===== src/rtl/gpio_pulse_rx_pkg.sv =====
// Shared types and constants for the GPIO pulse receive path.
// Latency: n/a (declarations only).
// Backpressure: n/a.
package gpio_pkg;

    localparam int GPIO_WIDTH_W = 8;
    localparam int GPIO_CNT_W   = 32;
    localparam int GPIO_TS_W    = 64;

    typedef enum logic [1:0] {
        ST_ARM  = 2'd0,
        ST_IDLE = 2'd1,
        ST_HIGH = 2'd2
    } state_t;

    typedef struct packed {
        logic [GPIO_TS_W-1:0]    ts;
        logic [GPIO_WIDTH_W-1:0] width;
    } gpio_evt_t;

    // Width counter increment that sticks at all-ones.
    function automatic logic [GPIO_WIDTH_W-1:0] sat_inc(input logic [GPIO_WIDTH_W-1:0] v);
        return (v == {GPIO_WIDTH_W{1'b1}}) ? v : v + 1'b1;
    endfunction

endpackage


===== src/rtl/gpio_pulse_rx_if.sv =====
// Captured-pulse event channel: one-deep valid/ready with timestamp and width.
// Latency: n/a (wiring only).
// Backpressure: producer holds valid/ts/width stable until valid && ready.
interface gpio_pulse_rx_if #(
    parameter int TS_WIDTH = 64
);
    import gpio_pkg::*;

    logic                    valid;
    logic                    ready;
    logic [TS_WIDTH-1:0]     ts;
    logic [GPIO_WIDTH_W-1:0] width;

    modport master (output valid, output ts, output width, input ready);
    modport slave  (input valid, input ts, input width, output ready);

endinterface


===== src/rtl/gpio_pulse_rx_sync.sv =====
// Module gpio_sync: STAGES-flop synchroniser for an asynchronous pin, reset to 0.
// Latency: STAGES clk edges from din to dout.
// Backpressure: none.
// Ports: clk, rst_n (async, active-low), din (async pin), dout (synchronised level).
module gpio_sync #(
    parameter int STAGES = 2
) (
    input  logic clk,
    input  logic rst_n,
    input  logic din,
    output logic dout
);

    logic [STAGES-1:0] sr;

    always_ff @(posedge clk or negedge rst_n) begin
        if (!rst_n) begin
            sr <= '0;
        end else begin
            sr <= {sr[STAGES-2:0], din};
        end
    end

    assign dout = sr[STAGES-1];

endmodule


===== src/rtl/gpio_pulse_rx.sv =====
// Captures pulses on an external pin: width measurement, range check, rising-edge timestamp.
// Latency: event valid 1 clk after the first synchronised-low cycle (SYNC_STAGES+1 after pin fall).
// Backpressure: one-deep hold register; accepted pulses arriving while it is held are counted and dropped.
// Ports: clk, rst_n, gpio_in, ts_now, cfg_enable/min/max, evt (master), pulse/reject/overflow counters.
// Build option: GPIO_RX_TS_COMP_EN subtracts (SYNC_STAGES+1) from the captured timestamp.
module gpio_pulse_rx
    import gpio_pkg::*;
#(
    parameter int SYNC_STAGES      = 2,
    parameter int MIN_WIDTH_CYCLES = 4,
    parameter int TS_WIDTH         = 64
) (
    input  logic                  clk,
    input  logic                  rst_n,
    input  logic                  gpio_in,
    input  logic [TS_WIDTH-1:0]   ts_now,
    input  logic                  cfg_enable,
    input  logic [7:0]            cfg_min_width,
    input  logic [7:0]            cfg_max_width,
    gpio_pulse_rx_if.master       evt,
    output logic [GPIO_CNT_W-1:0] pulse_count,
    output logic [GPIO_CNT_W-1:0] reject_count,
    output logic [GPIO_CNT_W-1:0] overflow_count
);

    state_t                  state, state_nxt;
    logic                    s;
    logic [TS_WIDTH-1:0]     ts_cap;
    logic [GPIO_WIDTH_W-1:0] width;
    logic [GPIO_WIDTH_W-1:0] eff_min;
    logic                    width_ok;
    logic                    start;
    logic                    eval;
    logic                    accept;
    logic                    reject;
    logic                    load;
    logic                    drop;
    logic                    drain;
    logic [TS_WIDTH-1:0]     ts_evt;

    gpio_sync #(.STAGES(SYNC_STAGES)) u_sync (
        .clk  (clk),
        .rst_n(rst_n),
        .din  (gpio_in),
        .dout (s)
    );

    assign eff_min  = (cfg_min_width == 8'd0) ? GPIO_WIDTH_W'(MIN_WIDTH_CYCLES) : cfg_min_width;
    assign width_ok = (width >= eff_min) &&
                      ((cfg_max_width == 8'd0) || (width <= cfg_max_width));

`ifdef GPIO_RX_TS_COMP_EN
    // Back out synchroniser + edge-detect delay so ts points at the pin edge.
    assign ts_evt = ts_cap - TS_WIDTH'(SYNC_STAGES + 1);
`else
    assign ts_evt = ts_cap;
`endif

    always_ff @(posedge clk or negedge rst_n) begin
        if (!rst_n) begin
            state <= ST_ARM;
        end else begin
            state <= state_nxt;
        end
    end

    // Disable always wins over edge handling so a partial pulse is never evaluated.
    always_comb begin
        state_nxt = state;
        start     = 1'b0;
        eval      = 1'b0;
        unique case (state)
            ST_ARM: begin
                // Only arm on a low line: a stuck-high or mid-pulse enable is ignored.
                if (cfg_enable && !s) state_nxt = ST_IDLE;
            end
            ST_IDLE: begin
                if (!cfg_enable) begin
                    state_nxt = ST_ARM;
                end else if (s) begin
                    state_nxt = ST_HIGH;
                    start     = 1'b1;
                end
            end
            ST_HIGH: begin
                if (!cfg_enable) begin
                    state_nxt = ST_ARM;
                end else if (!s) begin
                    state_nxt = ST_IDLE;
                    eval      = 1'b1;
                end
            end
            default: state_nxt = ST_ARM;
        endcase
    end

    assign accept = eval && width_ok;
    assign reject = eval && !width_ok;
    assign drain  = evt.valid && evt.ready;
    // A draining register can take the new event in the same cycle.
    assign load   = accept && (!evt.valid || evt.ready);
    assign drop   = accept && !load;

    always_ff @(posedge clk or negedge rst_n) begin
        if (!rst_n) begin
            ts_cap <= '0;
            width  <= '0;
        end else if (start) begin
            ts_cap <= ts_now;
            width  <= GPIO_WIDTH_W'(1);
        end else if (state == ST_HIGH && s) begin
            width  <= sat_inc(width);
        end
    end

    always_ff @(posedge clk or negedge rst_n) begin
        if (!rst_n) begin
            evt.valid <= 1'b0;
            evt.ts    <= '0;
            evt.width <= '0;
        end else if (load) begin
            evt.valid <= 1'b1;
            evt.ts    <= ts_evt;
            evt.width <= width;
        end else if (drain) begin
            evt.valid <= 1'b0;
        end
    end

    always_ff @(posedge clk or negedge rst_n) begin
        if (!rst_n) begin
            pulse_count    <= '0;
            reject_count   <= '0;
            overflow_count <= '0;
        end else begin
            if (accept) pulse_count    <= pulse_count + 1'b1;
            if (reject) reject_count   <= reject_count + 1'b1;
            if (drop)   overflow_count <= overflow_count + 1'b1;
        end
    end

endmodule


===== src/flat_wrapper.sv =====
// flat-port wrapper written by rule: the top's interface ports become plain ports
module gpio_pulse_rx_flat import gpio_pkg::*;
#(
    parameter int SYNC_STAGES      = 2,
    parameter int MIN_WIDTH_CYCLES = 4,
    parameter int TS_WIDTH         = 64
)
  (clk, rst_n, gpio_in, ts_now, cfg_enable, cfg_min_width, cfg_max_width, pulse_count, reject_count, overflow_count, evt_valid, evt_ts, evt_width, evt_ready);
  gpio_pulse_rx_if #(.TS_WIDTH(TS_WIDTH)) evt_i ();
  input  logic clk;
  input  logic rst_n;
  input  logic gpio_in;
  input  logic [TS_WIDTH-1:0] ts_now;
  input  logic cfg_enable;
  input  logic [7:0] cfg_min_width;
  input  logic [7:0] cfg_max_width;
  output logic [GPIO_CNT_W-1:0] pulse_count;
  output logic [GPIO_CNT_W-1:0] reject_count;
  output logic [GPIO_CNT_W-1:0] overflow_count;
  output wire logic [$bits(evt_i.valid)-1:0] evt_valid;
  output wire logic [$bits(evt_i.ts)-1:0] evt_ts;
  output wire logic [$bits(evt_i.width)-1:0] evt_width;
  input wire logic [$bits(evt_i.ready)-1:0] evt_ready;
  assign evt_valid = evt_i.valid;
  assign evt_ts = evt_i.ts;
  assign evt_width = evt_i.width;
  assign evt_i.ready = evt_ready;
  gpio_pulse_rx #(.SYNC_STAGES(SYNC_STAGES), .MIN_WIDTH_CYCLES(MIN_WIDTH_CYCLES), .TS_WIDTH(TS_WIDTH)) u_core (.clk(clk), .rst_n(rst_n), .gpio_in(gpio_in), .ts_now(ts_now), .cfg_enable(cfg_enable), .cfg_min_width(cfg_min_width), .cfg_max_width(cfg_max_width), .evt(evt_i), .pulse_count(pulse_count), .reject_count(reject_count), .overflow_count(overflow_count));
endmodule

===== config.mk =====
export PLATFORM = ihp-sg13g2
export DESIGN_NAME = gpio_pulse_rx_flat
export DESIGN_NICKNAME = d
export VERILOG_FILES = /design/src/rtl/gpio_pulse_rx_pkg.sv /design/src/rtl/gpio_pulse_rx_if.sv /design/src/rtl/gpio_pulse_rx_sync.sv /design/src/rtl/gpio_pulse_rx.sv /design/src/flat_wrapper.sv
export SDC_FILE = /design/constraint.sdc
export NUM_CORES = 1
export LEC_CHECK = 0
export ABC_AREA = 1
export BUFFER_PORTS_ARGS = -buffer_cell sg13g2_buf_2
export CAP_MARGIN = 5
export CELL_PAD_IN_SITES_DETAIL_PLACEMENT = 1
export CELL_PAD_IN_SITES_GLOBAL_PLACEMENT = 2
export CORE_AREA = 20 20 247 250
export CTS_CLUSTER_SIZE = 7
export DETAILED_ROUTE_END_ITERATION = 10
export DIE_AREA = 0 0 267 270
export PLACE_DENSITY_LB_ADDON = 0.1
export SYNTH_ARGS = -nofsm -noshare
export SYNTH_HDL_FRONTEND = slang
export SYNTH_HIERARCHICAL = 1
export SYNTH_SLANG_ARGS = --single-unit

===== constraint.sdc =====
create_clock -name clk -period 3.05 [get_ports clk]
set_clock_uncertainty 0.05 [all_clocks]
set_input_delay 0.61 -clock clk [delete_from_list [all_inputs] [get_ports clk]]
set_output_delay 0.61 -clock clk [all_outputs]
set_load 0.02 [all_outputs]

===== ihp-sg13g2_excerpts/config.mk =====
# Some lines of ihp-sg13g2/config.mk
# A value set with ?= is a default, which the design's own settings replace.
export DONT_USE_CELLS += \
sg13g2_lgcp_1 \
sg13g2_sighold \
sg13g2_slgcp_1 \
sg13g2_dfrbp_2
export IO_PLACER_V ?= Metal2
export IO_PLACER_H ?= Metal3
export MIN_ROUTING_LAYER    ?= Metal2
export MAX_ROUTING_LAYER    ?= Metal5

===== ihp-sg13g2_excerpts/tech.lef =====
# Some lines of ihp-sg13g2/lef/sg13g2_tech.lef
LAYER Metal2
  TYPE ROUTING ;
  DIRECTION VERTICAL ;
  PITCH 0.48 ;
  WIDTH 0.20 ;
END Metal2
LAYER Metal3
  TYPE ROUTING ;
  DIRECTION HORIZONTAL ;
  PITCH 0.42 ;
  WIDTH 0.20 ;
END Metal3
LAYER Metal4
  TYPE ROUTING ;
  DIRECTION VERTICAL ;
  PITCH 0.48 ;
  WIDTH 0.20 ;
END Metal4
LAYER Metal5
  TYPE ROUTING ;
  DIRECTION HORIZONTAL ;
  PITCH 0.42 ;
  WIDTH 0.20 ;
END Metal5
# Some lines of ihp-sg13g2/lef/sg13g2_stdcell.lef
SITE CoreSite
  CLASS CORE ;
  SIZE 0.48 BY 3.78 ;
END CoreSite

===== ihp-sg13g2_excerpts/setRC.tcl =====
# Some lines of ihp-sg13g2/setRC.tcl
# kohm/um and pF/um, for estimates until the routed wires are extracted.
set_layer_rc -layer Metal2 -resistance 2.53519E-03 -capacitance 1.69121E-04
set_layer_rc -layer Metal3 -resistance 1.54329E-03 -capacitance 1.82832E-04
set_layer_rc -layer Metal4 -resistance 6.31424E-04 -capacitance 1.66454E-04
set_layer_rc -layer Metal5 -resistance 6.84051E-04 -capacitance 8.57431E-05
set_wire_rc -signal -resistance 2.07259E-03 -capacitance 1.73072E-04
set_wire_rc -clock -resistance 2.48603E-03 -capacitance 1.44812E-04

===== ihp-sg13g2_excerpts/cells.lib =====
/* An excerpt, not the whole library; the values are those that the flow read. Cells: for some kinds
   of gate, the type with the most total area after synthesis of the first run. It also covers part
   of the worst setup path after synthesis of the first run. Delay tables are given for some arcs of
   that path. Everything else is left out. */
/* ihp-sg13g2/lib/sg13g2_stdcell_typ_1p20V_25C.lib */
library (sg13g2_stdcell_typ_1p20V_25C) {
  delay_model : table_lookup;
  capacitive_load_unit (1,pf);
  leakage_power_unit : "1pW";
  time_unit : "1ns";
  voltage_unit : "1V";
  input_threshold_pct_fall : 50;
  input_threshold_pct_rise : 50;
  nom_temperature : 25;
  nom_voltage : 1.2;
  output_threshold_pct_fall : 50;
  output_threshold_pct_rise : 50;
  slew_lower_threshold_pct_fall : 20;
  slew_lower_threshold_pct_rise : 20;
  slew_upper_threshold_pct_fall : 80;
  slew_upper_threshold_pct_rise : 80;
  operating_conditions (sg13g2_stdcell_typ_1p20V_25C) {
    process : 1;
    temperature : 25;
    voltage : 1.2;
  }
  lu_table_template (TIMING_DELAY_7x7ds1) {
    variable_1 : input_net_transition;
    variable_2 : total_output_net_capacitance;
  }
  cell (sg13g2_buf_4) {
    area : 14.5152;
    pin (X) {
      direction : "output";
      function : "A";
      max_capacitance : 1.2;
      timing () {
        related_pin : "A";
        timing_sense : positive_unate;
        timing_type : combinational;
        cell_fall (TIMING_DELAY_7x7ds1) {
          index_1 ("0.0186, 0.0966, 0.174, 0.3294, 0.6408, 1.263, 2.5074");
          index_2 ("0.001, 0.0936, 0.156, 0.2592, 0.432, 0.72, 1.2");
          values ( \
            "0.0624446, 0.126646, 0.162059, 0.219971, 0.3164, 0.47678, 0.744084", \
            "0.0998451, 0.165055, 0.200625, 0.258456, 0.354944, 0.515315, 0.782426", \
            "0.124525, 0.191821, 0.227359, 0.285247, 0.381483, 0.541902, 0.809068", \
            "0.159644, 0.231784, 0.267445, 0.325087, 0.421314, 0.581694, 0.848629", \
            "0.206049, 0.287523, 0.324136, 0.381138, 0.476863, 0.636349, 0.903047", \
            "0.260422, 0.356317, 0.393672, 0.451581, 0.546171, 0.704788, 0.970741", \
            "0.316414, 0.433542, 0.476436, 0.536923, 0.632485, 0.792146, 1.05667" \
          );
        }
      }
    }
    pin (A) {
      direction : "input";
      capacitance : 0.00370215;
    }
  }
  cell (sg13g2_dfrbpq_1) {
    area : 48.9888;
    cell_leakage_power : 510.516;
    pin (Q) {
      direction : "output";
      function : "IQ";
      max_capacitance : 0.3;
    }
    pin (CLK) {
      direction : "input";
      capacitance : 0.00276968;
    }
    pin (D) {
      direction : "input";
      capacitance : 0.00141962;
    }
    pin (RESET_B) {
      direction : "input";
      capacitance : 0.00508666;
    }
    ff (IQ,IQN) {
      clear : "RESET_B'";
      clocked_on : "CLK";
      next_state : "D";
    }
  }
  cell (sg13g2_mux2_1) {
    area : 18.144;
    cell_leakage_power : 246.339;
    pin (X) {
      direction : "output";
      function : "(!S*A0)+(S*A1)";
      max_capacitance : 0.3;
    }
    pin (A0) {
      direction : "input";
      capacitance : 0.00278055;
    }
    pin (A1) {
      direction : "input";
      capacitance : 0.00288461;
    }
    pin (S) {
      direction : "input";
      capacitance : 0.00505031;
    }
  }
  cell (sg13g2_nand2_1) {
    area : 7.2576;
    cell_leakage_power : 81.2456;
    pin (Y) {
      direction : "output";
      function : "!(A*B)";
      max_capacitance : 0.3;
    }
    pin (A) {
      direction : "input";
      capacitance : 0.00288593;
    }
    pin (B) {
      direction : "input";
      capacitance : 0.00297812;
    }
  }
  cell (sg13g2_nand3_1) {
    area : 9.072;
    pin (Y) {
      direction : "output";
      function : "!(A*B*C)";
      max_capacitance : 0.3;
      timing () {
        related_pin : "A";
        timing_sense : negative_unate;
        timing_type : combinational;
        cell_fall (TIMING_DELAY_7x7ds1) {
          index_1 ("0.0186, 0.0966, 0.174, 0.3294, 0.6408, 1.263, 2.5074");
          index_2 ("0.001, 0.0234, 0.039, 0.0648, 0.108, 0.18, 0.3");
          values ( \
            "0.0439296, 0.180243, 0.273306, 0.426913, 0.684112, 1.11264, 1.82685", \
            "0.0694206, 0.217081, 0.310674, 0.464647, 0.722055, 1.15111, 1.86538", \
            "0.0856332, 0.252329, 0.347774, 0.502035, 0.759518, 1.18809, 1.90242", \
            "0.108146, 0.311207, 0.416124, 0.575859, 0.834069, 1.2623, 1.97746", \
            "0.140848, 0.401689, 0.527262, 0.708536, 0.98259, 1.41476, 2.12781", \
            "0.187646, 0.531913, 0.692326, 0.915855, 1.23504, 1.70455, 2.43509", \
            "0.254861, 0.712685, 0.926169, 1.21319, 1.61689, 2.17871, 2.99382" \
          );
        }
      }
    }
    pin (A) {
      direction : "input";
      capacitance : 0.00287977;
    }
    pin (B) {
      direction : "input";
      capacitance : 0.00300949;
    }
    pin (C) {
      direction : "input";
      capacitance : 0.00297917;
    }
  }
}

Use of the excerpt's cells after synthesis of the first run
instances and area
  cell                           number  area (sq um)
  dfrbpq_1                       245     12002.3
  mux2_1                         72      1306.4
  nand2_1                        138     1001.5
  nand3_1                        19      172.4
  buf_4                          1       14.5
  types not in the excerpt (26)  463     4249.2
  total                          938     18746.3

Slew, load and delay along the worst setup path after synthesis of the first run
Ideal clock, no wire load.

launch
  path kind = input-to-reg
  arrival at the input port = 0.6100 ns

arcs
  cell     arc      edge in and out  input transition (ns)  load (pF)  arc delay (ns)  arrival at the output (ns)
  xnor2_1  B -> Y   rise -> rise     0.0000                 0.0029     0.0660          0.6760
  nand4_1  A -> Y   rise -> fall     0.0597                 0.0084     0.1310          0.8070
  nor2b_2  A -> Y   fall -> rise     0.1318                 0.0061     0.0740          0.8810
  a21oi_1  A1 -> Y  rise -> fall     0.0624                 0.0029     0.0643          0.9453
  nand2_1  B -> Y   fall -> rise     0.0452                 0.0062     0.0515          0.9968
  nand3_1  B -> Y   rise -> fall     0.0434                 0.0036     0.0772          1.0741
  buf_4    A -> X   fall -> fall     0.0580                 0.0523     0.1172          1.1913
  inv_8    A -> Y   fall -> rise     0.0545                 0.0287     0.0348          1.2260
  nand2_2  A -> Y   rise -> fall     0.0284                 0.0278     0.0909          1.3169
  nor2_2   B -> Y   fall -> rise     0.0973                 0.0170     0.1100          1.4269
  inv_2    A -> Y   rise -> fall     0.0968                 0.0113     0.0529          1.4799
  nor3_2   C -> Y   fall -> rise     0.0366                 0.0170     0.1248          1.6046
  nand3_1  A -> Y   rise -> fall     0.1475                 0.0161     0.1882          1.7929
  nor3_2   C -> Y   fall -> rise     0.1681                 0.0141     0.1482          1.9410
  nand3_1  A -> Y   rise -> fall     0.1422                 0.0073     0.1237          2.0647
  xnor2_1  B -> Y   fall -> fall     0.1024                 0.0014     0.1073          2.1720

at the end point
  arrival time = 2.1720 ns
  required time = 2.8752 ns
  path slack = 0.7032 ns

==> results.txt, run 1 <==
----------------------------------------------------
[Timing]
  Max-fanout violation count ... 0
  Relative slew slack ... 0.8621
  TNS Setup ... 0 ps
  Final setup vio count ... 0
  Fmax ... 402.9 MHz
  Hold Fails Final Rpt ... 0
  Unrepaired setup endpoints after global routing ... no
  Count of pins over their slew limit ... 0
  Share of the clock period used by the worst path after layout ... 0.8137
  Worst-margin pin slew ... 345.8 ps
  Fin crit period ... 2482 ps

[Die]
  Initial core utilization ... 0.3648
  Top-level port count ... 254
  Die boundary width ... 267 um
  Area of the core ... 51380 um^2
  Area enclosed by the die boundary ... 72090 um^2
  Die boundary height ... 270 um
  Taps Inserted ... 0
  # rows ... 60

[Synth]
  Number of distinct library cell variants in the gate-level netlist after synthesis ... 31
  Synthesis Warnings ... 5
  Part of the Yosys area used for sequential elements ... 0.6402
  Ys flop type ... sg13g2_dfrbpq_1
  Cell area after synthesis ... 18750 um^2
  Number of nets produced by synthesis ... 1023
  Avg Synthesized Cell Area ... 19.99 um^2
  Post-synthesis register bit count ... 245
  Number of instances in the synthesized netlist ... 938

[Global route]
  GRT Residual Overflow ... 0
  Initial antenna violation count ... 0
  Total GRT Usage ... 0.07361
  First-pass GRT wire length ... 61.25 mm
  Maximum number of pins on one net before global-route repair ... 9
  Number of global-route vias before repair ... 8416

[Cells and area]
  Diodes inserted ... 0
  Area growth from synthesis to layout ... 25.46%
  Layout cell share with drive strength beyond 1 ... 0.2604
  Finished layout cell area ... 23520 um^2
  Utilization after layout ... 0.4577
  Finished Layout Cells ... 1302
  Net count, final ... 1384
  Count of filler cells inserted in the layout ... 3315

[Routing]
  DRT Metal2 WL ... 21.22 mm
  Remaining antenna violation count after routing ... 0
  Wire length on Metal3 ... 19.02 mm
  Initial drt markers ... 230
  Metal4 wirelength from detailed routing ... 119 um
  Count of TritonRoute iterations in the first routing pass ... 4
  Total Wirelength ... 40.36 mm
  Average detailed-routed wire length per instance ... 31.00 um
  # DRC ... 0
  Routed via count ... 7458
  Vias per std cell ... 5.728

[Clock tree]
  Clock tree buffer depth ... 3
  Number of buffers added by the clock tree synthesis step ... 44
  Number of hold buffers added after CTS ... 0
  Clk Latency, worst-skew pair ... 310 ps
  Clock tree from TritonCTS ... built
  Clock root buffer master ... sg13g2_buf_8
  Max H-tree Level ... 3
  Clk slew on worst S/H paths ... 20 ps
  CTS sink cnt ... 245
  Total of cells resized after clock tree synthesis ... 0
  Number of post-CTS setup repair buffers ... 0

[Placement]
  Count of input and output buffers ... 253
  Instance count after placement with tap cells included ... 1253
  Detailed placement HPWL ... 32.35 mm
  Post-placement cell area ... 21490 um^2
  Routability congestion estimate from global placement ... 0.5591

[Setup path]
  CP max FO ... 4
  Kind of end point of the critical path ... flop
  Setup slack of the worst register-to-register path ... 640 ps
  FF-to-FF End ... u_core/reject_count[29]$_DFFE_PN0P_
  CP required ... 3190 ps
  Data arrival time at the worst-slack endpoint ... 2620 ps
  Crit path from ... cfg_max_width[7]
  End point of the critical path ... u_core/pulse_count[28]$_DFFE_PN0P_
  Cells on worst reg2reg path ... 16
  FF-to-FF Start ... u_core/reject_count[0]$_DFFE_PN0P_
  Path type of the worst setup path ... in2reg
  Startpoint Class ... input port

[Power and ir drop]
  Post-route total power ... 8.418 mW
  Internal power contribution ... 7.048 mW
  Combinational cell fraction of total power ... 0.061
  Total net switching power ... 1.368 mW
  Power per cell area ... 357.9 nW/um^2
  Clock Power Share ... 0.368
  Largest voltage drop on the vdd net ... 3952 uV
  Pleak ... 1803 nW
  Switch share ... 0.1625
  Sequential share of power ... 0.571

[Outcome]
  Result of the run ... finished clean

[Flow run]
  Max-cap violations ... 0

[Hold path]
  Path class of the lowest-slack min-delay path ... reg2reg

----------------------------------------------------
critical path, cell delays in order:
cell,delay (ps)
sg13g2_buf_2,70
sg13g2_nor4_1,260
sg13g2_and2_1,150
sg13g2_a21oi_1,30
sg13g2_nand2_1,60
sg13g2_nand3_1,80
sg13g2_buf_1,170
sg13g2_nor2_2,130
sg13g2_nand4_1,250
sg13g2_nor3_2,170
sg13g2_nand4_1,300
sg13g2_nor3_2,180
sg13g2_nand3_1,100
sg13g2_nand2_1,50
state kept, by name, summed over array words and instances (netlist names):
| signal | count |
|---|---|
| u_core/ts_cap | 64 |
| u_core/state | 2 |
| u_core/evt.valid | 1 |
| u_core/evt.ts | 64 |
| u_core/u_sync/sr | 2 |
| u_core/reject_count | 32 |
| u_core/overflow_count | 32 |
| u_core/evt.width | 8 |
| u_core/width | 8 |
| u_core/pulse_count | 32 |
placed cells by master, fill, tap and decap left out:
master           count
sg13g2_a22oi_1       3
sg13g2_inv_1       104
sg13g2_buf_8        10
sg13g2_or2_1         1
sg13g2_dfrbpq_1    245
sg13g2_and3_1        3
sg13g2_nor2b_2       1
sg13g2_xnor2_1      55
sg13g2_mux2_1       72
sg13g2_o21ai_1      75
sg13g2_buf_1        83
sg13g2_nor2_2        6
sg13g2_inv_4         1
sg13g2_nand2b_1      4
sg13g2_a21o_1        1
sg13g2_inv_8         1
sg13g2_nor2_1       52
sg13g2_nand3_1      19
sg13g2_a21oi_1      26
sg13g2_nand2_1     138
sg13g2_nand3b_1      1
sg13g2_nor2b_1      17
sg13g2_buf_16       40
sg13g2_nand2_2       6
sg13g2_nor4_1        7
sg13g2_and2_1        5
sg13g2_nor3_2       11
sg13g2_buf_2       257
sg13g2_nor3_1       22
sg13g2_nand4_1      15
sg13g2_inv_2         6
sg13g2_xor2_1       15
power groups by stage:
stage	Clock (mW)	Combinational (mW)	Sequential, mW
6_report	3.10	0.513	4.81
5_1_grt	3.28	0.575	4.83
4_1_cts	3.16	0.526	4.81
3_5_place_dp	0	0.522	4.84
3_3_place_gp	0	0.517	4.84
2_1_floorplan	0	0.231	4.87
cells by family after synthesis:
group	share of synthesized area
muxes	0.06969
xor gates and xnor gates	0.05420
DFF	0.6402
buffers and inverters	0.04539
AOI/OAI and AO/OA	0.05129
and+or+nand+nor	0.1392
cell usage after synthesis (7+ instances only):
cell	count	area [um^2]
sg13g2_dfrbpq_1	245	12000
sg13g2_nand2_1	138	1002
sg13g2_inv_1	104	566.1
sg13g2_o21ai_1	75	680.4
sg13g2_mux2_1	72	1306
sg13g2_xnor2_1	55	798.3
sg13g2_nor2_1	52	377.4
sg13g2_a21oi_1	26	235.9
sg13g2_buf_1	24	174.2
sg13g2_nor3_1	22	199.6
sg13g2_nand3_1	19	172.4
sg13g2_nor2b_1	17	154.2
sg13g2_nand4_1	15	163.3
sg13g2_xor2_1	15	217.7
sg13g2_nor3_2	11	179.6
sg13g2_nor4_1	7	76.20
how the worst min path moves through the flow:
stage                                             start                             to  slack, ps  depth (start not counted)
final                     u_core/u_sync/sr[0]$_DFF_PN0_  u_core/u_sync/sr[1]$_DFF_PN0_        150                          0
after global routing      u_core/u_sync/sr[0]$_DFF_PN0_  u_core/u_sync/sr[1]$_DFF_PN0_        150                          0
after CTS                 u_core/u_sync/sr[0]$_DFF_PN0_  u_core/u_sync/sr[1]$_DFF_PN0_        150                          0
after detailed placement  u_core/u_sync/sr[0]$_DFF_PN0_  u_core/u_sync/sr[1]$_DFF_PN0_        140                          0
after global placement    u_core/u_sync/sr[0]$_DFF_PN0_  u_core/u_sync/sr[1]$_DFF_PN0_        140                          0
after floorplan           u_core/u_sync/sr[0]$_DFF_PN0_  u_core/u_sync/sr[1]$_DFF_PN0_        130                          0
layer usage:
layer	track usage	vias to the layer above	part of all wire
Metal1	-	3968	-
Metal2	0.1738	3470	0.53
Metal3	0.1256	20	0.47
Metal4	0	0	0.0029
Metal5	0	-	0
per-stage QoR:
stage / hold WS, ps / worst slack (ps)
after floorplan: 133.6 / 703.2
after global placement: 141.0 / 257.2
after detailed placement: 140.8 / 240.2
after CTS: 147.9 / 580.0
after global routing: 154.7 / 358.2
final: 145.4 / 568.1
layout make-up:
| type | instances | area [um^2] | share of cell area |
|---|---|---|---|
| Sequential cell | 245 | 12000 | 0.5103 |
| Multi-Input combinational cell | 555 | 5893 | 0.2506 |
| Timing Repair Buffer | 341 | 2957 | 0.1258 |
| Clock buffer | 49 | 2027 | 0.08617 |
| Inverter | 112 | 638.7 | 0.02716 |
No activity file was read; power rests on OpenSTA's default activity.
==> inputs of run 2 (changes only) <==
==> constraint.sdc (replaced) <==
create_clock -name clk -period 2.3 [get_ports clk]
set_clock_uncertainty 0.05 [all_clocks]
set_input_delay 0.46 -clock clk [delete_from_list [all_inputs] [get_ports clk]]
set_output_delay 0.46 -clock clk [all_outputs]
set_load 0.02 [all_outputs]
==> run 2 against run 1 <==
Net effect: first-iteration DRC count is 3.5% lower; critical path depth up 4; total power is 33% higher; sequential cell count stayed put; sequential power increased by 32%; sequential share of layout area decreased by 0.88 points; clock power increased by 33%; cell count is 2.6% higher; register-to-register slack got worse by 450 ps; routed wire length rose by 0.62%; highest routed layer unchanged.
==> results.txt, run 2 (same netlist as run 1, synthesis figures left out) <==
----------------------------------------------------
[Timing]
  Hold Fails Final Rpt ... 0 (unchanged)
  Final worst hold slack ... 141.9 ps (was 145.4 ps)
  Worst-margin pin slew ... 358.4 ps (was 345.8 ps)
  Count of pins over their slew limit ... 0 (unchanged)
  Final setup vio count ... 0 (unchanged)
  Fin crit period ... 2109 ps
  Share of the clock period used by the worst path after layout ... 0.9169
  Max-fanout violation count ... 0 (unchanged)
  Fmax ... 474.2 MHz
  Relative slew slack ... 0.8570 (was 0.8621)

[Setup path]
  Path type of the worst setup path ... reg2reg (was in2reg)
  Worst-path cell chain ... inv_1 -> nor3_2 -> nand2_2 -> nor2_2 -> nand2_2 -> nor3_2 -> nand3_1 -> buf_4 -> nor3_2 -> nand4_1 -> nor3_2 -> nand3b_1 -> buf_4 -> inv_2 -> nand2_2 -> nor2_2 -> nand2_1 -> a21oi_1 (was buf_2 -> nor4_1 -> and2_1 -> a21oi_1 -> nand2_1 -> nand3_1 -> buf_1 -> nor2_2 -> nand4_1 -> nor3_2 -> nand4_1 -> nor3_2 -> nand3_1 -> nand2_1)
  Slowest CP cell ... sg13g2_dfrbpq_1 (was sg13g2_nand4_1)
  CP required ... 2430 ps (was 3190 ps)
  Cells on worst reg2reg path ... 18 (was 16)
  FF-to-FF Start ... u_core/reject_count[2]$_DFFE_PN0P_ (was u_core/reject_count[0]$_DFFE_PN0P_)
  FF-to-FF End ... u_core/reject_count[27]$_DFFE_PN0P_ (was u_core/reject_count[29]$_DFFE_PN0P_)
  Most Frequent Cell on Critical Path ... sg13g2_nor3_2
  Data arrival time at the worst-slack endpoint ... 2230 ps (was 2620 ps)
  Setup slack of the worst register-to-register path ... 190 ps (was 640 ps)
  Longest individual stage delay on the worst path ... 200 ps (was 300 ps)
  CP max FO ... 3 (was 4)
  Kind of end point of the critical path ... flop (unchanged)
  Startpoint Class ... flop (was input port)
  End point of the critical path ... u_core/reject_count[27]$_DFFE_PN0P_ (was u_core/pulse_count[28]$_DFFE_PN0P_)
  Crit path from ... u_core/reject_count[2]$_DFFE_PN0P_ (was cfg_max_width[7])

[Placement]
  Instance count after placement with tap cells included ... 1283 (was 1253)
  Post-placement cell area ... 21840 um^2 (was 21490 um^2)
  Count of input and output buffers ... 253 (unchanged)
  Routability congestion estimate from global placement ... 0.5622 (was 0.5591)
  Detailed placement HPWL ... 32.56 mm (was 32.35 mm)

[Cells and area]
  Utilization after layout ... 0.4659 (was 0.4577)
  Layout cell share with drive strength beyond 1 ... 0.2754 (was 0.2604)
  Finished Layout Cells ... 1336 (was 1302)
  Diodes inserted ... 0 (unchanged)
  Area growth from synthesis to layout ... 27.69% (was 25.46%)
  Most common cell after layout, fill and taps aside ... sg13g2_buf_2 (unchanged)
  Finished layout cell area ... 23940 um^2 (was 23520 um^2)
  Leading registers by flop count ... u_core/evt.ts x64, u_core/ts_cap x64 (unchanged)
  Net count, final ... 1418 (was 1384)
  Most frequent cells in the layout ... sg13g2_buf_2, sg13g2_dfrbpq_1, sg13g2_nand2_1 (unchanged)

[Die]
  Area enclosed by the die boundary ... 72090 um^2 (unchanged)
  Die boundary height ... 270 um (unchanged)
  Initial core utilization ... 0.3648 (unchanged)
  Taps Inserted ... 0 (unchanged)
  Die boundary width ... 267 um (unchanged)
  # rows ... 60 (unchanged)
  Top-level port count ... 254 (unchanged)
  Area of the core ... 51380 um^2 (unchanged)

[Clock tree]
  Max H-tree Level ... 3 (unchanged)
  Clock tree buffer depth ... 3 (unchanged)
  Clk Latency, worst-skew pair ... 310 ps (about the same)
  CTS sink cnt ... 245 (unchanged)
  Clock root buffer master ... sg13g2_buf_8 (unchanged)
  Number of buffers added by the clock tree synthesis step ... 44 (unchanged)
  Clk slew on worst S/H paths ... 30 ps (was 20 ps)
  Clock tree from TritonCTS ... built (unchanged)

[Hold path]
  Path class of the lowest-slack min-delay path ... reg2reg (unchanged)

[Routing]
  # DRC ... 0 (unchanged)
  Routed via count ... 7522 (was 7458)
  Average detailed-routed wire length per instance ... 30.39 um (was 31.00 um)
  Metal4 wirelength from detailed routing ... 30 um (was 119 um)
  Total Wirelength ... 40.61 mm (was 40.36 mm)
  Remaining antenna violation count after routing ... 0 (unchanged)
  Initial drt markers ... 222 (was 230)
  Vias per std cell ... 5.630 (was 5.728)
  Count of TritonRoute iterations in the first routing pass ... 4 (unchanged)
  DRT Metal2 WL ... 21.52 mm (was 21.22 mm)
  Wire length on Metal3 ... 19.06 mm (was 19.02 mm)

[Global route]
  Maximum number of pins on one net before global-route repair ... 9 (unchanged)
  Number of global-route vias before repair ... 8463 (was 8416)
  GRT Residual Overflow ... 0 (unchanged)
  Initial antenna violation count ... 0 (unchanged)
  First-pass GRT wire length ... 61.84 mm (was 61.25 mm)
  Total GRT Usage ... 0.07357 (was 0.07361)

[Power and ir drop]
  Sequential share of power ... 0.569 (was 0.571)
  Combinational cell fraction of total power ... 0.063 (was 0.061)
  Clock Power Share ... 0.368 (about the same)
  Power per cell area ... 467.6 nW/um^2 (was 357.9 nW/um^2)
  Pleak ... 1777 nW (was 1803 nW)
  Largest voltage drop on the vdd net ... 5168 uV (was 3952 uV)
  Post-route total power ... 11.19 mW (was 8.418 mW)
  Total net switching power ... 1.831 mW (was 1.368 mW)
  Switch share ... 0.1636 (was 0.1625)
  Internal power contribution ... 9.361 mW (was 7.048 mW)

[Flow run]
  Max-cap violations ... 0 (unchanged)

[Outcome]
  Result of the run ... finished clean (unchanged)

----------------------------------------------------
[run 2: repair_timing]
| action | 4_1_cts | 5_1_grt |
|---|---|---|
| endpoints found under the hold margin | 0 | 0 |
| setup endpoints to repair | 0 | 23 |
| hold buffers | 0 | 0 |
| setup buffers | 0 | 4 |
| gates resized for setup | 0 | 7 |
[run 2: routing by layer]
metal / GRT usage / part of all wire / up-vias
Metal2: 0.1733 / 0.53 / 3451
Metal3: 0.1258 / 0.47 / 10
Metal1: - / - / 4061
Metal4: 0 / 0.00074 / 0
Metal5: 0 / 0 / -
[run 2: how the worst min path moves through the flow]
stage                                             start                            end  depth (start not counted)
after global placement    u_core/u_sync/sr[0]$_DFF_PN0_  u_core/u_sync/sr[1]$_DFF_PN0_                          0
after detailed placement  u_core/u_sync/sr[0]$_DFF_PN0_  u_core/u_sync/sr[1]$_DFF_PN0_                          0
after floorplan           u_core/u_sync/sr[0]$_DFF_PN0_  u_core/u_sync/sr[1]$_DFF_PN0_                          0
after global routing                            gpio_in  u_core/u_sync/sr[0]$_DFF_PN0_                          1
final                     u_core/u_sync/sr[0]$_DFF_PN0_  u_core/u_sync/sr[1]$_DFF_PN0_                          0
after CTS                 u_core/u_sync/sr[0]$_DFF_PN0_  u_core/u_sync/sr[1]$_DFF_PN0_                          0
[run 2: critical path, delay by kind of cell, from the launching register on]
kind / cells / cell delay, ps
AOI/OAI and AO/OA: 1 / 80
buffers and inverters: 4 / 320
DFF: 1 / 200
and+or+nand+nor: 13 / 1330
[run 2: power groups by stage]
stage,Combinational [mW],Clock (mW),Sequential (mW)
after floorplan,0.306,0,6.46
after global placement,0.704,0,6.41
after detailed placement,0.711,0,6.42
after CTS,0.717,4.19,6.38
after global routing,0.784,4.34,6.41
final,0.700,4.12,6.37
[run 2: final cells by class]
type                            count  area (um^2)
Sequential cell                   245        12010
Fill cell                        3317        27450
Inverter                          112        644.1
Clock buffer                       49         2027
Timing Repair Buffer              375         3349
Multi-Input combinational cell    555         5911
[run 2: metrics by stage]
step | TNS [ps] | setup WS (ps)
finish | 0 | 191.2
global route | -178.6 | -53.69
CTS | 0 | 98.65
detailed placement | -615.8 | -70.86
global placement | -372.4 | -40.16
floorplan | 0 | 103.2
==> inputs of run 3 (changes only) <==
--- a/config.mk
+++ b/config.mk
@@ -5,15 +5,14 @@
 export SDC_FILE = /design/constraint.sdc
 export NUM_CORES = 1
 export LEC_CHECK = 0
-export ABC_AREA = 1
 export BUFFER_PORTS_ARGS = -buffer_cell sg13g2_buf_2
 export CAP_MARGIN = 5
 export CELL_PAD_IN_SITES_DETAIL_PLACEMENT = 1
 export CELL_PAD_IN_SITES_GLOBAL_PLACEMENT = 2
-export CORE_AREA = 20 20 247 250
+export CORE_AREA = 20 20 250 253
 export CTS_CLUSTER_SIZE = 7
 export DETAILED_ROUTE_END_ITERATION = 10
-export DIE_AREA = 0 0 267 270
+export DIE_AREA = 0 0 270 273
 export PLACE_DENSITY_LB_ADDON = 0.1
 export SYNTH_ARGS = -nofsm -noshare
 export SYNTH_HDL_FRONTEND = slang
==> run 3 against run 2 <==
Net effect: largest power group unchanged; sequential cell count unchanged; critical path type unchanged; worst hold slack improved by 5.5 ps; worst setup slack gained 71 ps.
==> results.txt, run 3 <==
----------------------------------------------------
[Timing]
  Worst-margin pin slew ... 401.2 ps (was 358.4 ps)
  Unrepaired setup endpoints after global routing ... no
  Final setup vio count ... 0 (unchanged)
  Share of the clock period used by the worst path after layout ... 0.8860 (was 0.9169)
  Count of pins over their slew limit ... 0 (unchanged)
  TNS Setup ... 0 ps (unchanged)
  Max-fanout violation count ... 0 (unchanged)
  Fmax ... 490.7 MHz (was 474.2 MHz)
  Final worst hold slack ... 147.4 ps (was 141.9 ps)
  Relative slew slack ... 0.8400 (was 0.8570)
  Fin crit period ... 2038 ps (was 2109 ps)
  Hold Fails Final Rpt ... 0 (unchanged)

[Hold path]
  Path class of the lowest-slack min-delay path ... reg2reg (unchanged)
  End of the worst hold path ... u_core/u_sync/sr[1]$_DFF_PN0_ (unchanged)
  Depth of the worst hold-timing path ... 0 (unchanged)
  Launch instance of the worst min-delay path ... u_core/u_sync/sr[0]$_DFF_PN0_ (unchanged)

[Routing]
  Average detailed-routed wire length per instance ... 34.50 um (was 30.39 um)
  # DRC ... 0 (unchanged)
  Total Wirelength ... 43.47 mm (was 40.61 mm)
  Remaining antenna violation count after routing ... 0 (unchanged)
  Routed via count ... 7804 (was 7522)
  Count of TritonRoute iterations in the first routing pass ... 4 (unchanged)
  Initial drt markers ... 269 (was 222)
  Vias per std cell ... 6.194 (was 5.630)

[Placement]
  Routability congestion estimate from global placement ... 0.5406 (was 0.5622)
  Detailed placement HPWL ... 34.25 mm (was 32.56 mm)
  Count of input and output buffers ... 253 (unchanged)

[Power and ir drop]
  Pleak ... 1777 nW (about the same)
  Power per cell area ... 459.7 nW/um^2 (was 467.6 nW/um^2)
  Largest voltage drop on the vdd net ... 8569 uV (was 5168 uV)

[Setup path]
  CP required ... 2410 ps (was 2430 ps)
  FF-to-FF Start ... u_core/width[1]$_DFFE_PN0P_ (was u_core/reject_count[2]$_DFFE_PN0P_)
  Longest individual stage delay on the worst path ... 270 ps (was 200 ps)
  Startpoint Class ... flop (unchanged)
  CP max FO ... 8 (was 3)
  Slowest CP cell ... sg13g2_nor4_1 (was sg13g2_dfrbpq_1)
  Cells on worst reg2reg path ... 11 (was 18)
  Setup slack of the worst register-to-register path ... 260 ps (was 190 ps)
  Data arrival time at the worst-slack endpoint ... 2150 ps (was 2230 ps)
  FF-to-FF End ... u_core/overflow_count[30]$_DFFE_PN0P_ (was u_core/reject_count[27]$_DFFE_PN0P_)
  Kind of end point of the critical path ... flop (unchanged)
  Worst-path cell chain ... buf_1 -> nand2b_1 -> a21oi_1 -> o21ai_1 -> a221oi_1 -> nor2_1 -> buf_2 -> buf_2 -> buf_1 -> nor4_1 -> xor2_1 (was inv_1 -> nor3_2 -> nand2_2 -> nor2_2 -> nand2_2 -> nor3_2 -> nand3_1 -> buf_4 -> nor3_2 -> nand4_1 -> nor3_2 -> nand3b_1 -> buf_4 -> inv_2 -> nand2_2 -> nor2_2 -> nand2_1 -> a21oi_1)
  Path type of the worst setup path ... reg2reg (unchanged)

[Clock tree]
  Max H-tree Level ... 3 (unchanged)
  Clk slew on worst S/H paths ... 20 ps (was 30 ps)
  CTS sink cnt ... 245 (unchanged)
  Clock tree from TritonCTS ... built (unchanged)
  Clock root buffer master ... sg13g2_buf_8 (unchanged)
  Number of buffers added by the clock tree synthesis step ... 44 (unchanged)
  Clock tree buffer depth ... 3 (unchanged)
  Number of hold buffers added after CTS ... 0 (unchanged)
  Clk Latency, worst-skew pair ... 300 ps (was 310 ps)
  Number of post-CTS setup repair buffers ... 0 (unchanged)
  Total of cells resized after clock tree synthesis ... 0 (unchanged)

[Global route]
  Maximum number of pins on one net before global-route repair ... 9 (unchanged)
  Initial antenna violation count ... 0 (unchanged)
  Number of global-route vias before repair ... 8740 (was 8463)
  GRT Residual Overflow ... 0 (unchanged)
  First-pass GRT wire length ... 65.02 mm (was 61.84 mm)
  Total GRT Usage ... 0.07650 (was 0.07357)

[Die]
  Initial core utilization ... 0.3911 (was 0.3648)
  Die boundary height ... 273 um (was 270 um)
  Top-level port count ... 254 (unchanged)
  Taps Inserted ... 0 (unchanged)
  Area of the core ... 52040 um^2 (was 51380 um^2)
  Die boundary width ... 270 um (was 267 um)
  Area enclosed by the die boundary ... 73710 um^2 (was 72090 um^2)
  # rows ... 60 (unchanged)

[Cells and area]
  Multi-input logic area ... 7270 um^2 (was 5911 um^2)
  Area growth from synthesis to layout ... 21.62% (was 27.69%)
  Most frequent cells in the layout ... sg13g2_buf_2, sg13g2_dfrbpq_1, sg13g2_mux2_1 (was sg13g2_buf_2, sg13g2_dfrbpq_1, sg13g2_nand2_1)
  Net count, final ... 1342 (was 1418)
  Leading registers by flop count ... u_core/evt.ts x64, u_core/ts_cap x64 (unchanged)
  Layout cell share with drive strength beyond 1 ... 0.2738 (was 0.2754)
  Diodes inserted ... 0 (unchanged)
  Area used by sequential logic in the layout ... 12000 um^2 (was 12010 um^2)
  Most common cell after layout, fill and taps aside ... sg13g2_buf_2 (unchanged)
  Count of filler cells inserted in the layout ... 3276 (was 3317)

[Synth]
  Library cell with the highest instance count after synthesis ... sg13g2_dfrbpq_1 (unchanged)
  Avg Synthesized Cell Area ... 22.62 um^2 (was 19.99 um^2)
  Number of distinct library cell variants in the gate-level netlist after synthesis ... 35 (was 31)
  Number of instances in the synthesized netlist ... 900 (was 938)
  Cell area after synthesis ... 20350 um^2 (was 18750 um^2)
  Ys flop type ... sg13g2_dfrbpq_1 (unchanged)
  Synthesis Warnings ... 5 (unchanged)
  Most used standard cells in the synthesized netlist ... sg13g2_dfrbpq_1, sg13g2_mux2_1, sg13g2_xor2_1 (was sg13g2_dfrbpq_1, sg13g2_nand2_1, sg13g2_inv_1)
  Proportion of netlist area held by the largest area contributor ... 0.5897 (was 0.6402)
  Main area contributors after synthesis ... sg13g2_dfrbpq_1, sg13g2_mux2_1, sg13g2_xor2_1, sg13g2_xnor2_1, sg13g2_nor3_1 (was sg13g2_dfrbpq_1, sg13g2_mux2_1, sg13g2_nand2_1, sg13g2_xnor2_1, sg13g2_o21ai_1)
  Number of nets produced by synthesis ... 985 (was 1023)
  Post-synthesis register bit count ... 245 (unchanged)
  Cell taking the most area after synthesis ... sg13g2_dfrbpq_1 (unchanged)
  Part of the Yosys area used for sequential elements ... 0.5897 (was 0.6402)

[Outcome]
  Result of the run ... finished clean (unchanged)

[Flow run]
  Max-cap violations ... 0 (unchanged)

----------------------------------------------------
## run 3: cell families after synthesis
logic type,synth area share
flip-flops,0.5897
buffers and inverters,0.05313
AND/OR/NAND/NOR,0.1324
XOR/XNOR,0.07845
AO/OA/AOI/OAI,0.02514
multiplexers,0.1212
## run 3: stage by stage
stage	cell area [um^2]	setup WS (ps)	util	total power [mW]	std cells
final	24750	262.1	0.4757	11.38	1260
after global routing	24750	66.01	0.4757	11.70	1260
after CTS	24750	242.0	0.4757	11.46	1260
after detailed placement	22730	123.8	0.4368	7.325	1211
after global placement	22730	75.15	0.4368	7.310	1211
after floorplan	20350	593.3	-	6.962	900
## run 3: per-layer routing
metal / share of wire / track usage / wire, um / vias to the layer above
Metal5: 0.00032 / 0 / 14 / -
Metal2: 0.52 / 0.1826 / 22730 / 3695
Metal3: 0.47 / 0.1290 / 20450 / 31
Metal1: - / - / - / 4075
Metal4: 0.0064 / 0 / 279 / 3
## run 3: cell type report
cell class	instances	area share
sequential	245	0.4849
multi-input combinational	566	0.2937
inverter	24	0.005571
timing repair buffer	376	0.1340
clock buffer	49	0.08187
## run 3: worst max-delay path by stage
stage	startpoint	endpoint	slack, ps	depth (start not counted)
finish	u_core/width[1]$_DFFE_PN0P_	u_core/overflow_count[30]$_DFFE_PN0P_	260	11
global route	u_core/width[1]$_DFFE_PN0P_	u_core/overflow_count[30]$_DFFE_PN0P_	70	11
CTS	u_core/width[1]$_DFFE_PN0P_	u_core/overflow_count[30]$_DFFE_PN0P_	240	11
detailed placement	cfg_min_width[0]	u_core/reject_count[21]$_DFFE_PN0P_	120	12
global placement	cfg_enable	u_core/overflow_count[31]$_DFFE_PN0P_	80	8
floorplan	cfg_min_width[6]	u_core/evt.ts[0]$_DFFE_PN0P_	590	10
## run 3: report_power, final
group | internal [mW] | switching (mW) | total [mW]
clock network | 2.80 | 1.31 | 4.11
registers | 6.31 | 0.180 | 6.49
logic | 0.377 | 0.395 | 0.772
total | 9.49 | 1.89 | 11.4
## run 3: critical path, delay by kind of cell, from the launching register on
family	cells	cell delay, ps
buffers and inverters	4	580
DFF	1	240
AOI/OAI and AO/OA	3	410
and+or+nand+nor	3	480
xor gates and xnor gates	1	160
